File: src/rtl/alu_pkg.sv
// Shared ALU definitions: default datapath width and the adder flag bundle.
package alu_pkg;

  localparam int ADDSUB_WIDTH_DEFAULT = 64;

  typedef struct packed {
    logic cout;
    logic overflow;
    logic zero;
    logic negative;
  } addsub_flags_t;

endpackage

File: src/rtl/adder_subtractor_if.sv
// Operand/result bundle between the ALU front end (master) and the adder/subtractor (slave).
interface adder_subtractor_if #(
  parameter int WIDTH = alu_pkg::ADDSUB_WIDTH_DEFAULT
);
  logic             in_valid;
  logic [WIDTH-1:0] A;
  logic [WIDTH-1:0] B;
  logic             subtract;
  logic             out_valid;
  logic [WIDTH-1:0] Sum;
  logic             Cout;
  logic             overflow;
  logic             zero;
  logic             negative;

  modport master (
    output in_valid, A, B, subtract,
    input  out_valid, Sum, Cout, overflow, zero, negative
  );

  modport slave (
    input  in_valid, A, B, subtract,
    output out_valid, Sum, Cout, overflow, zero, negative
  );
endinterface

File: src/rtl/adder_subtractor_bit.sv
// One ripple cell: conditionally inverts B so the chain computes A + ~B + 1 when subtracting.
module adder_subtractor_bit (
  input  logic A,
  input  logic B,
  input  logic Cin,
  input  logic subtract,
  output logic Cout,
  output logic Sum
);

  logic b_eff;

  assign b_eff = B ^ subtract;
  assign Sum   = A ^ b_eff ^ Cin;
  assign Cout  = (A & b_eff) | (A & Cin) | (b_eff & Cin);

endmodule

File: src/rtl/adder_subtractor.sv
// Registered ripple adder/subtractor with carry, signed overflow and flag outputs.
// Define ADDSUB_FLAGS_EN to compute zero/negative; otherwise they are held at 0.
module adder_subtractor
  import alu_pkg::*;
#(
  parameter int WIDTH = ADDSUB_WIDTH_DEFAULT
) (
  input logic               clk,
  input logic               reset_n,
  adder_subtractor_if.slave bus
);

  logic [WIDTH:0]   carry;
  logic [WIDTH-1:0] sum_d;
  logic [WIDTH-1:0] sum_q;
  addsub_flags_t    flags_d;
  addsub_flags_t    flags_q;
  logic             valid_q;

  assign carry[0] = bus.subtract;

  for (genvar i = 0; i < WIDTH; i++) begin : g_cell
    adder_subtractor_bit u_bit (
      .A        (bus.A[i]),
      .B        (bus.B[i]),
      .Cin      (carry[i]),
      .subtract (bus.subtract),
      .Cout     (carry[i+1]),
      .Sum      (sum_d[i])
    );
  end

  always_comb begin
    flags_d          = '0;
    flags_d.cout     = carry[WIDTH];
    flags_d.overflow = carry[WIDTH] ^ carry[WIDTH-1];
`ifdef ADDSUB_FLAGS_EN
    flags_d.zero     = ~|sum_d;
    flags_d.negative = sum_d[WIDTH-1];
`endif
  end

  // Result registers hold between operations; only out_valid tracks in_valid every cycle.
  always_ff @(posedge clk) begin
    if (!reset_n) begin
      valid_q <= 1'b0;
      sum_q   <= '0;
      flags_q <= '0;
    end else begin
      valid_q <= bus.in_valid;
      if (bus.in_valid) begin
        sum_q   <= sum_d;
        flags_q <= flags_d;
      end
    end
  end

  assign bus.out_valid = valid_q;
  assign bus.Sum       = sum_q;
  assign bus.Cout      = flags_q.cout;
  assign bus.overflow  = flags_q.overflow;
  assign bus.zero      = flags_q.zero;
  assign bus.negative  = flags_q.negative;

endmodule

File: src/flat_wrapper.sv
// flat-port wrapper written by rule: the top's interface ports become plain ports
module adder_subtractor_flat import alu_pkg::*;
#(
  parameter int WIDTH = ADDSUB_WIDTH_DEFAULT
)
  (clk, reset_n, bus_in_valid, bus_A, bus_B, bus_subtract, bus_out_valid, bus_Sum, bus_Cout, bus_overflow, bus_zero, bus_negative);
  adder_subtractor_if #(.WIDTH(WIDTH)) bus_i ();
  input logic clk;
  input logic reset_n;
  input wire logic [$bits(bus_i.in_valid)-1:0] bus_in_valid;
  input wire logic [$bits(bus_i.A)-1:0] bus_A;
  input wire logic [$bits(bus_i.B)-1:0] bus_B;
  input wire logic [$bits(bus_i.subtract)-1:0] bus_subtract;
  output wire logic [$bits(bus_i.out_valid)-1:0] bus_out_valid;
  output wire logic [$bits(bus_i.Sum)-1:0] bus_Sum;
  output wire logic [$bits(bus_i.Cout)-1:0] bus_Cout;
  output wire logic [$bits(bus_i.overflow)-1:0] bus_overflow;
  output wire logic [$bits(bus_i.zero)-1:0] bus_zero;
  output wire logic [$bits(bus_i.negative)-1:0] bus_negative;
  assign bus_i.in_valid = bus_in_valid;
  assign bus_i.A = bus_A;
  assign bus_i.B = bus_B;
  assign bus_i.subtract = bus_subtract;
  assign bus_out_valid = bus_i.out_valid;
  assign bus_Sum = bus_i.Sum;
  assign bus_Cout = bus_i.Cout;
  assign bus_overflow = bus_i.overflow;
  assign bus_zero = bus_i.zero;
  assign bus_negative = bus_i.negative;
  adder_subtractor #(.WIDTH(WIDTH)) u_core (.clk(clk), .reset_n(reset_n), .bus(bus_i));
endmodule
File: config.mk
export PLATFORM = ihp-sg13g2
export DESIGN_NAME = adder_subtractor_flat
export DESIGN_NICKNAME = d
export VERILOG_FILES = /design/src/rtl/alu_pkg.sv /design/src/rtl/adder_subtractor_if.sv /design/src/rtl/adder_subtractor_bit.sv /design/src/rtl/adder_subtractor.sv /design/src/flat_wrapper.sv
export SDC_FILE = /design/constraint.sdc
export NUM_CORES = 1
export LEC_CHECK = 0
export ABC_AREA = 1
export BUFFER_PORTS_ARGS = -buffer_cell sg13g2_buf_2
export CELL_PAD_IN_SITES_DETAIL_PLACEMENT = 1
export CELL_PAD_IN_SITES_GLOBAL_PLACEMENT = 2
export CORE_MARGIN = 17
export CORE_UTILIZATION = 25
export DETAILED_ROUTE_END_ITERATION = 6
export HOLD_SLACK_MARGIN = 0.06
export PLACE_DENSITY_LB_ADDON = 0.1
export SLEW_MARGIN = 20
export SYNTH_ARGS = -nofsm -noshare
export SYNTH_HDL_FRONTEND = slang
export SYNTH_SLANG_ARGS = --single-unit
File: constraint.sdc
create_clock -name clk -period 5.8 [get_ports clk]
set_input_delay 0.29 -clock clk [delete_from_list [all_inputs] [get_ports clk]]
set_output_delay 0.29 -clock clk [all_outputs]
set_load 0.02 [all_outputs]
==> results.json, run 1 <==
{
  "status": "complete, but fails checks",
  "violations": "fanout limit",
  "routabilityCongestion": 0.528,
  "route.vias.total": 5535,
  "grt_pass1_vias": 6287,
  "synthFlopType": "dfrbpq_1",
  "grt_overflow_total": 0,
  "yosys_warnings": 1,
  "wl_metal4_um": 143,
  "worstMarginPinSlew_ns": 0.278,
  "die_w_um": 231,
  "drtIter0Drc": 185,
  "swShare_pct": 24.7,
  "track_usage_pct": 6.36,
  "syn_area_sq_um": 9750,
  "critPathLaunchType": "input pin",
  "portBuffers": 198,
  "yosys.area.top_type": "dfrbpq_1",
  "clock.fmax_ghz": 0.183,
  "area_delta_synth_final_pct": 35.5,
  "worst_hold_slack_ns": 0.245,
  "syn_area_per_cell_sq_um": 12.4,
  "diodes": 0,
  "cp.required_ns": 5.97,
  "slowest_stage": "buf_4",
  "cts.sinks": 67,
  "reg2regPathDepth": 2,
  "die_h_um": 231,
  "synth_cells": 787,
  "ys_top_cells_by_count": "nand2_1, xor2_1, inv_1, nand3_1, nor2_1",
  "ctsLongestPathBuffers": 2,
  "cts_tree": "done",
  "grt_pass1_wl_um": 39700,
  "hold_viol_final": 0,
  "worst_path_largest_cell_delay_ns": 0.14,
  "drt-metal2-wl_um": 13900,
  "antenna_left": 0,
  "place_inst": 1100,
  "p_switching_uw": 427,
  "p_comb_share_pct": 23.8,
  "synth_most_common_cell": "nand2_1",
  "rsz0062_at_grt": "true",
  "nets": 1257,
  "htreeDepth": 4,
  "top_layer": "Metal4",
  "timing.setup.tns_ns": 0,
  "crit_type": "input pin to flop",
  "finClkSkew_ns": 0,
  "wl_metal3_um": 11300,
  "min_path_cells": 3,
  "synth_top_area_share_pct": 33.7,
  "path_common_cell": "nand3_1",
  "min_path_type": "input pin to flop",
  "n_tap_cell": 0,
  "power_mw": 1.73,
  "fin_crit_sh_pct": 94.2,
  "pin_count": 201,
  "fin_cells": 1136,
  "clk_latency_ns": 0.30,
  "setup_viol": 0,
  "cp-end-kind": "flop",
  "drc": 0,
  "maxSlewViolCount": 0,
  "ys_ff_latch": 67,
  "dieArea_sq_um": 53600,
  "drive_gt1_share_pct": 19.5,
  "dp_hpwl_um": 22000,
  "worst-path-max-fanout": 5,
  "grt_max_degree": 17,
  "period_minus_slack_ns": 5.46,
  "irDropWorstVdd_mv": 2.10,
  "via_per_inst": 4.87,
  "synth_seq_area_share_pct": 33.7,
  "pwr_density_cell_nw_per_um2": 131,
  "core_sq_um": 37900,
  "synthDistinctLibCells": 22,
  "clockRootBuffer": "buf_8",
  "rows": 51,
  "numCtsBuffers": 17,
  "cp.arrival_ns": 5.63,
  "leakage_nw": 1510,
  "ys_top_cells_by_area": "dfrbpq_1, nand2_1, xor2_1",
  "cts_hold_buf": 0,
  "start_util_pct": 25.7,
  "wire_per_inst_um": 22.3,
  "sequentialPowerShare_pct": 41.7,
  "p_int_mw": 1.30,
  "antenna_found_initial": 0,
  "drv_fanout": 1,
  "pwr-share-clk_pct": 34.5,
  "maxSlewHeadroom_pct": 88.9,
  "clk_pin_slew_ns": 0.03,
  "drt_wl_total_um": 25300,
  "dr.pass1.iters": 4,
  "cap_violations": 0
}
state kept, by name (all words and copies together), names as in the netlist:
| signal | flops |
|---|---|
| u_core.bus.overflow | 1 |
| u_core.bus.out_valid | 1 |
| u_core.bus.Sum | 64 |
| u_core.bus.Cout | 1 |
power by group through the flow:
stage               sequential, mW  clock (mW)  combinational (mW)
floorplan                    0.755           0               0.229
global placement             0.727           0               0.413
detailed placement           0.728           0               0.416
CTS                          0.723       0.611               0.417
global route                 0.726       0.632               0.467
finish                       0.721       0.596               0.411
cells in the final DEF, fill, tap and decap left out, drive strengths merged:
cell type / count
buf: 301
nand2: 223
inv: 100
xor2: 94
nand3: 73
nor2: 70
dfrbpq: 67
tiehi: 67
a22oi: 61
xnor2: 26
a21oi: 15
and2: 14
or2: 12
o21ai: 8
tielo: 2
nand2b: 2
and3: 1
metal layers:
layer	vias up	GRT usage, %
Metal1	3157	-
Metal2	2366	15.4
Metal3	12	10.6
Metal4	0	0
Metal5	-	0
path summary, 6_finish.rpt:
check	start	end	slack, ns
hold / removal	bus_A[0]	u_core.bus.Sum[0]	0.24
setup reg to reg	u_core.bus.Sum[20]	u_core.bus.Sum[20]	5.32
setup / recovery	bus_subtract	u_core.bus.Sum[63]	0.34
hold reg to reg	u_core.bus.Sum[0]	u_core.bus.Sum[0]	0.30
timing repair:
action / in CTS / in global routing
setup buffers: 0 / 6
endpoints found under the hold margin: 0 / 0
gates resized for setup: 0 / 1
endpoints found under the setup margin: 0 / 11
through the flow:
stage	area (sq um)	utilization (%)	worst slack [ns]
3_3_place_gp	12300	32.5	0.0473
5_1_grt	13200	34.8	-0.707
4_1_cts	13200	34.7	0.192
2_1_floorplan	10200	-	0.805
6_report	13200	34.8	0.339
3_5_place_dp	12300	32.5	-0.129
area by class of cell:
class                           count  area, sq um
Fill cell                        2927        24700
Multi-Input combinational cell    599         5690
Sequential cell                    67         3280
Timing Repair Buffer              284         2430
Clock buffer                       17          749
Tie cell                           69          501
Inverter                           87          486
Clock inverter                     13         70.8
critical path, delay by kind of cell:
kind | cells | cell delay (ns)
and+or+nand+nor | 61 | 4.75
xor gates and xnor gates | 2 | 0.23
AOI/OAI and AO/OA | 1 | 0.06
buffers and inverters | 3 | 0.31
cells by family (layout without fill, tap and decap cells):
logic type / count (synthesis) / count (layout) / synth area share (%)
other: 2 / 69 / 0.149
flip-flops: 67 / 67 / 33.7
XOR/XNOR: 120 / 120 / 17.9
AND/OR/NAND/NOR: 395 / 395 / 31.5
AO/OA/AOI/OAI: 84 / 84 / 8.93
buffers and inverters: 119 / 401 / 7.82
Note: power is estimated with default switching activity, not from simulation.
==> inputs of run 2 (changes only) <==
Settings changed: CORE_UTILIZATION 25 to 30.
==> results.json, run 2 (synthesis gave the netlist of run 1 again) <==
{
  "crit_type": "input pin to flop",
  "drv_fanout": 1,
  "p_switching_uw": 419,
  "grt_pass1_vias": 6034,
  "violations": "fanout limit",
  "via_per_inst": 4.85,
  "timing.setup.tns_ns": 0,
  "wire_per_inst_um": 21.9,
  "cap_violations": 0,
  "seq_area_sq_um": 3280,
  "track_usage_pct": 7.12,
  "sequentialPowerShare_pct": 42.2,
  "cp.arrival_ns": 5.67,
  "ctsLongestPathBuffers": 2,
  "worstMarginPinSlew_ns": 0.253,
  "die_h_um": 214,
  "slowest_stage": "xor2_1",
  "diodes": 0,
  "drt_wl_total_um": 24200,
  "pin_count": 201,
  "cts.sinks": 67,
  "worst_path_largest_cell_delay_ns": 0.12,
  "clockRootBuffer": "buf_8",
  "leakage_nw": 1150,
  "cts_tree": "done",
  "fin_crit_sh_pct": 94.8,
  "setup_viol": 0,
  "reg2reg_slack_ns": 5.32,
  "routabilityCongestion": 0.527,
  "start_util_pct": 30.6,
  "swShare_pct": 24.5,
  "hold_viol_final": 0,
  "final_core_util_pct": 40.7,
  "cp-end-kind": "flop",
  "grt_overflow_total": 0,
  "dp_hpwl_um": 20900,
  "path_common_cell": "nand3_1",
  "maxSlewViolCount": 0,
  "finClkSkew_ns": 0,
  "pwr-share-clk_pct": 34.7,
  "period_minus_slack_ns": 5.50,
  "antenna_found_initial": 0,
  "portBuffers": 198,
  "dr.pass1.iters": 4,
  "clk_pin_slew_ns": 0.03,
  "cp.required_ns": 5.97,
  "p_int_mw": 1.29,
  "rsz0062_at_grt": "true",
  "numCtsBuffers": 17,
  "critPathLaunchType": "input pin",
  "final_common_cell": "nand2_1",
  "multi_input_area_sq_um": 5690,
  "worst-path-max-fanout": 6,
  "power_mw": 1.71,
  "status": "complete, but fails checks",
  "grt_pass1_wl_um": 37700,
  "p_comb_share_pct": 23.1,
  "die_w_um": 214,
  "drtIter0Drc": 163,
  "area_delta_synth_final_pct": 33.2,
  "dieArea_sq_um": 45900,
  "largest_reg_flops": 64,
  "route.vias.total": 5355,
  "clock.fmax_ghz": 0.182,
  "nets": 1225,
  "drive_gt1_share_pct": 20.2,
  "final_cell_mix": "nand2_1, buf_2, inv_1, xor2_1, nand3_1",
  "n_tap_cell": 0,
  "grt_max_degree": 17,
  "core_sq_um": 31900,
  "rows": 47,
  "clk_latency_ns": 0.29,
  "n_fill_cell": 2435,
  "drc": 0,
  "maxSlewHeadroom_pct": 89.9,
  "irDropWorstVdd_mv": 1.66,
  "htreeDepth": 4,
  "pwr_density_cell_nw_per_um2": 132,
  "min_path_type": "input pin to flop",
  "antenna_left": 0
}
run 2: cell count changes in the layout (fill, tap and decap cells not counted), sizes merged:
| cell | delta |
|---|---|
| buf | -32 |
run 2: repair_timing:
item,4_1_cts,5_1_grt
endpoints found under the setup margin,0,10
hold buffers,0,0
gates resized for setup,0,3
setup buffers,0,1
run 2: final cells by class:
cell class,count,share of cell area (%)
Clock buffer,17,5.77
Clock inverter,13,0.545
Inverter,87,3.75
Multi-Input combinational cell,599,43.8
Sequential cell,67,25.3
Tie cell,69,3.86
Timing Repair Buffer,252,16.9
run 2: per-layer routing:
layer   track usage (%)  wire, um  vias to the layer above
Metal1                -         -                     3097
Metal2             17.6     13500                     2248
Metal3             11.5     10600                       10
Metal4                0        70                        0
Metal5                0         0                        -
run 2: path summary, 6_finish.rpt:
kind / start / to / cells past startpoint
worst max-delay path: bus_subtract / u_core.bus.Sum[63] / 67
worst min-delay path: bus_in_valid / u_core.bus.Sum[29] / 2
worst max register to register: u_core.bus.Sum[30] / u_core.bus.Sum[30] / 2
worst min register to register: u_core.bus.Sum[16] / u_core.bus.Sum[16] / 2
run 2: critical path, delay by kind of cell:
family	cells	cell delay, ns
and+or+nand+nor	61	4.83
xor gates and xnor gates	2	0.22
buffers and inverters	3	0.25
AOI/OAI and AO/OA	1	0.07
run 2: power by group through the flow:
stage	clock (mW)	sequential (mW)	combinational (mW)
final	0.594	0.721	0.395
after global routing	0.631	0.726	0.448
after CTS	0.608	0.723	0.403
after detailed placement	0	0.728	0.401
after global placement	0	0.727	0.398
after floorplan	0	0.755	0.229
run 2: per-stage QoR:
stage | instances | hold WS, ns | cell area (sq um) | setup WS (ns)
after floorplan | 854 | 0.338 | 10200 | 0.805
after global placement | 1073 | 0.292 | 12100 | -0.0107
after detailed placement | 1073 | 0.297 | 12100 | -0.217
after CTS | 1103 | 0.165 | 13000 | 0.0837
after global routing | 1104 | 0.181 | 13000 | -0.747
final | 1104 | 0.182 | 13000 | 0.300
==> inputs of run 3 (changes only) <==
Settings changed: CORE_UTILIZATION 30 to 26.
==> results.json, run 3 (synthesis gave the netlist of run 1 again) <==
{
  "fin_crit_sh_pct": 102,
  "grt_overflow_total": 0,
  "clockRootBuffer": "buf_8",
  "htreeDepth": 4,
  "crit_type": "input pin to flop",
  "portBuffers": 198,
  "pin_count": 201,
  "maxSlewHeadroom_pct": 88.5,
  "pre_cts_ws_ns": -0.220,
  "antenna_left": 0,
  "core_sq_um": 36500,
  "track_usage_pct": 6.57,
  "sequentialPowerShare_pct": 41.4,
  "wl_metal3_um": 11400,
  "p_comb_share_pct": 24.2,
  "antenna_found_initial": 0,
  "p_switching_uw": 435,
  "fin_ws_ns": -0.0914,
  "worst_path_largest_cell_delay_ns": 0.12,
  "wire_per_inst_um": 22.6,
  "ctsLongestPathBuffers": 2,
  "routabilityCongestion": 0.513,
  "rows": 50,
  "critPathLaunchType": "input pin",
  "worstMarginPinSlew_ns": 0.289,
  "violations": "fanout limit, setup timing",
  "area_delta_synth_final_pct": 36.7,
  "path_common_cell": "nand3_1",
  "drt_wl_total_um": 26100,
  "diodes": 0,
  "grt_pass1_wl_um": 39000,
  "cts.sinks": 67,
  "drtIter0Drc": 203,
  "via_per_inst": 4.89,
  "wl_metal4_um": 136,
  "irDropWorstVdd_mv": 5.96,
  "cts_tree": "done",
  "grt_max_degree": 17,
  "p_int_mw": 1.30,
  "swShare_pct": 25.0,
  "drt-metal2-wl_um": 14500,
  "status": "complete, but fails checks",
  "leakage_nw": 1400,
  "cts_hold_buf": 0,
  "clk_latency_ns": 0.30,
  "pwr-share-clk_pct": 34.4,
  "nets": 1273,
  "final_cell_mix": "nand2_1, buf_2, buf_1, inv_1, xor2_1",
  "final_cell_area_sq_um": 13300,
  "drv_fanout": 1,
  "cap_violations": 0,
  "dr.pass1.iters": 4,
  "die_h_um": 228,
  "pwr_density_cell_nw_per_um2": 131,
  "worst-path-buf-inv": 35,
  "start_util_pct": 26.7,
  "drive_gt1_share_pct": 19.3,
  "dp_hpwl_um": 21900,
  "grt_pass1_vias": 6191,
  "n_tap_cell": 0,
  "finClkSkew_ns": 0,
  "route.vias.total": 5632,
  "worst_hold_slack_ns": 0.231,
  "period_minus_slack_ns": 5.89,
  "cpLargestDelayFamily": "simple AND/OR/NAND/NOR gates",
  "drc": 0,
  "numCtsBuffers": 17,
  "final_common_cell": "nand2_1",
  "setup_viol": 1,
  "rsz0062_at_grt": "true",
  "clock.fmax_ghz": 0.170,
  "placed_area_sq_um": 12200,
  "maxSlewViolCount": 0,
  "final_core_util_pct": 36.5,
  "die_w_um": 228,
  "power_mw": 1.74,
  "hold_viol_final": 0,
  "cp-end-kind": "flop",
  "n_fill_cell": 2847,
  "worst-path-max-fanout": 6,
  "largest_reg_flops": 64,
  "cp.arrival_ns": 6.06,
  "cp.required_ns": 5.97,
  "min_path_type": "input pin to flop",
  "dieArea_sq_um": 51800,
  "slowest_stage": "xor2_1",
  "clk_pin_slew_ns": 0.03
}
run 3: changes by cell type in the layout (fill, tap and decap cells not counted), sizes merged:
cell  delta
buf     +48
run 3: final timing paths:
| path | cells past startpoint | endpoint | start | slack, ns |
|---|---|---|---|---|
| worst min register to register | 2 | u_core.bus.Sum[23] | u_core.bus.Sum[23] | 0.30 |
| worst max-delay path | 79 | u_core.bus.Sum[41] | bus_subtract | -0.09 |
| worst max register to register | 2 | u_core.bus.overflow | u_core.bus.overflow | 5.29 |
| worst min-delay path | 3 | u_core.bus.Sum[0] | bus_A[0] | 0.23 |
run 3: power by group through the flow:
stage,sequential (mW),clock (mW),combinational (mW)
floorplan,0.755,0,0.229
finish,0.721,0.598,0.422
global route,0.727,0.636,0.476
detailed placement,0.728,0,0.410
global placement,0.727,0,0.407
CTS,0.723,0.614,0.411
run 3: per-layer routing:
metal | part of all wire [%] | GRT usage (%)
Metal3 | 44 | 10.8
Metal2 | 56 | 16.1
Metal5 | 0 | 0
Metal4 | 0.52 | 0
run 3: area by class of cell:
cell class / instances / area (sq um) / share of cell area [%]
clock buffer: 17 / 749 / 5.63
clock inverter: 13 / 70.8 / 0.531
inverter: 87 / 486 / 3.65
multi-input combinational: 599 / 5690 / 42.7
sequential: 67 / 3280 / 24.6
tie: 69 / 501 / 3.76
timing repair buffer: 300 / 2550 / 19.1
run 3: metrics by stage:
stage                     setup TNS, ns  instances
after CTS                             0       1118
final                           -0.0914       1152
after global routing              -6.36       1152
after detailed placement         -0.692       1088
after floorplan                       0        854
after global placement                0       1088
run 3: repair_timing:
action                                  4_1_cts  5_1_grt
endpoints found under the setup margin        0       11
resized for setup                             0        2
setup buffers                                 0       34
run 3: worst reg2reg max path, stage by stage (launching register included):
cell	delay (ns)
dfrbpq_1	0.22
nand2_1	0.07
a21oi_1	0.09
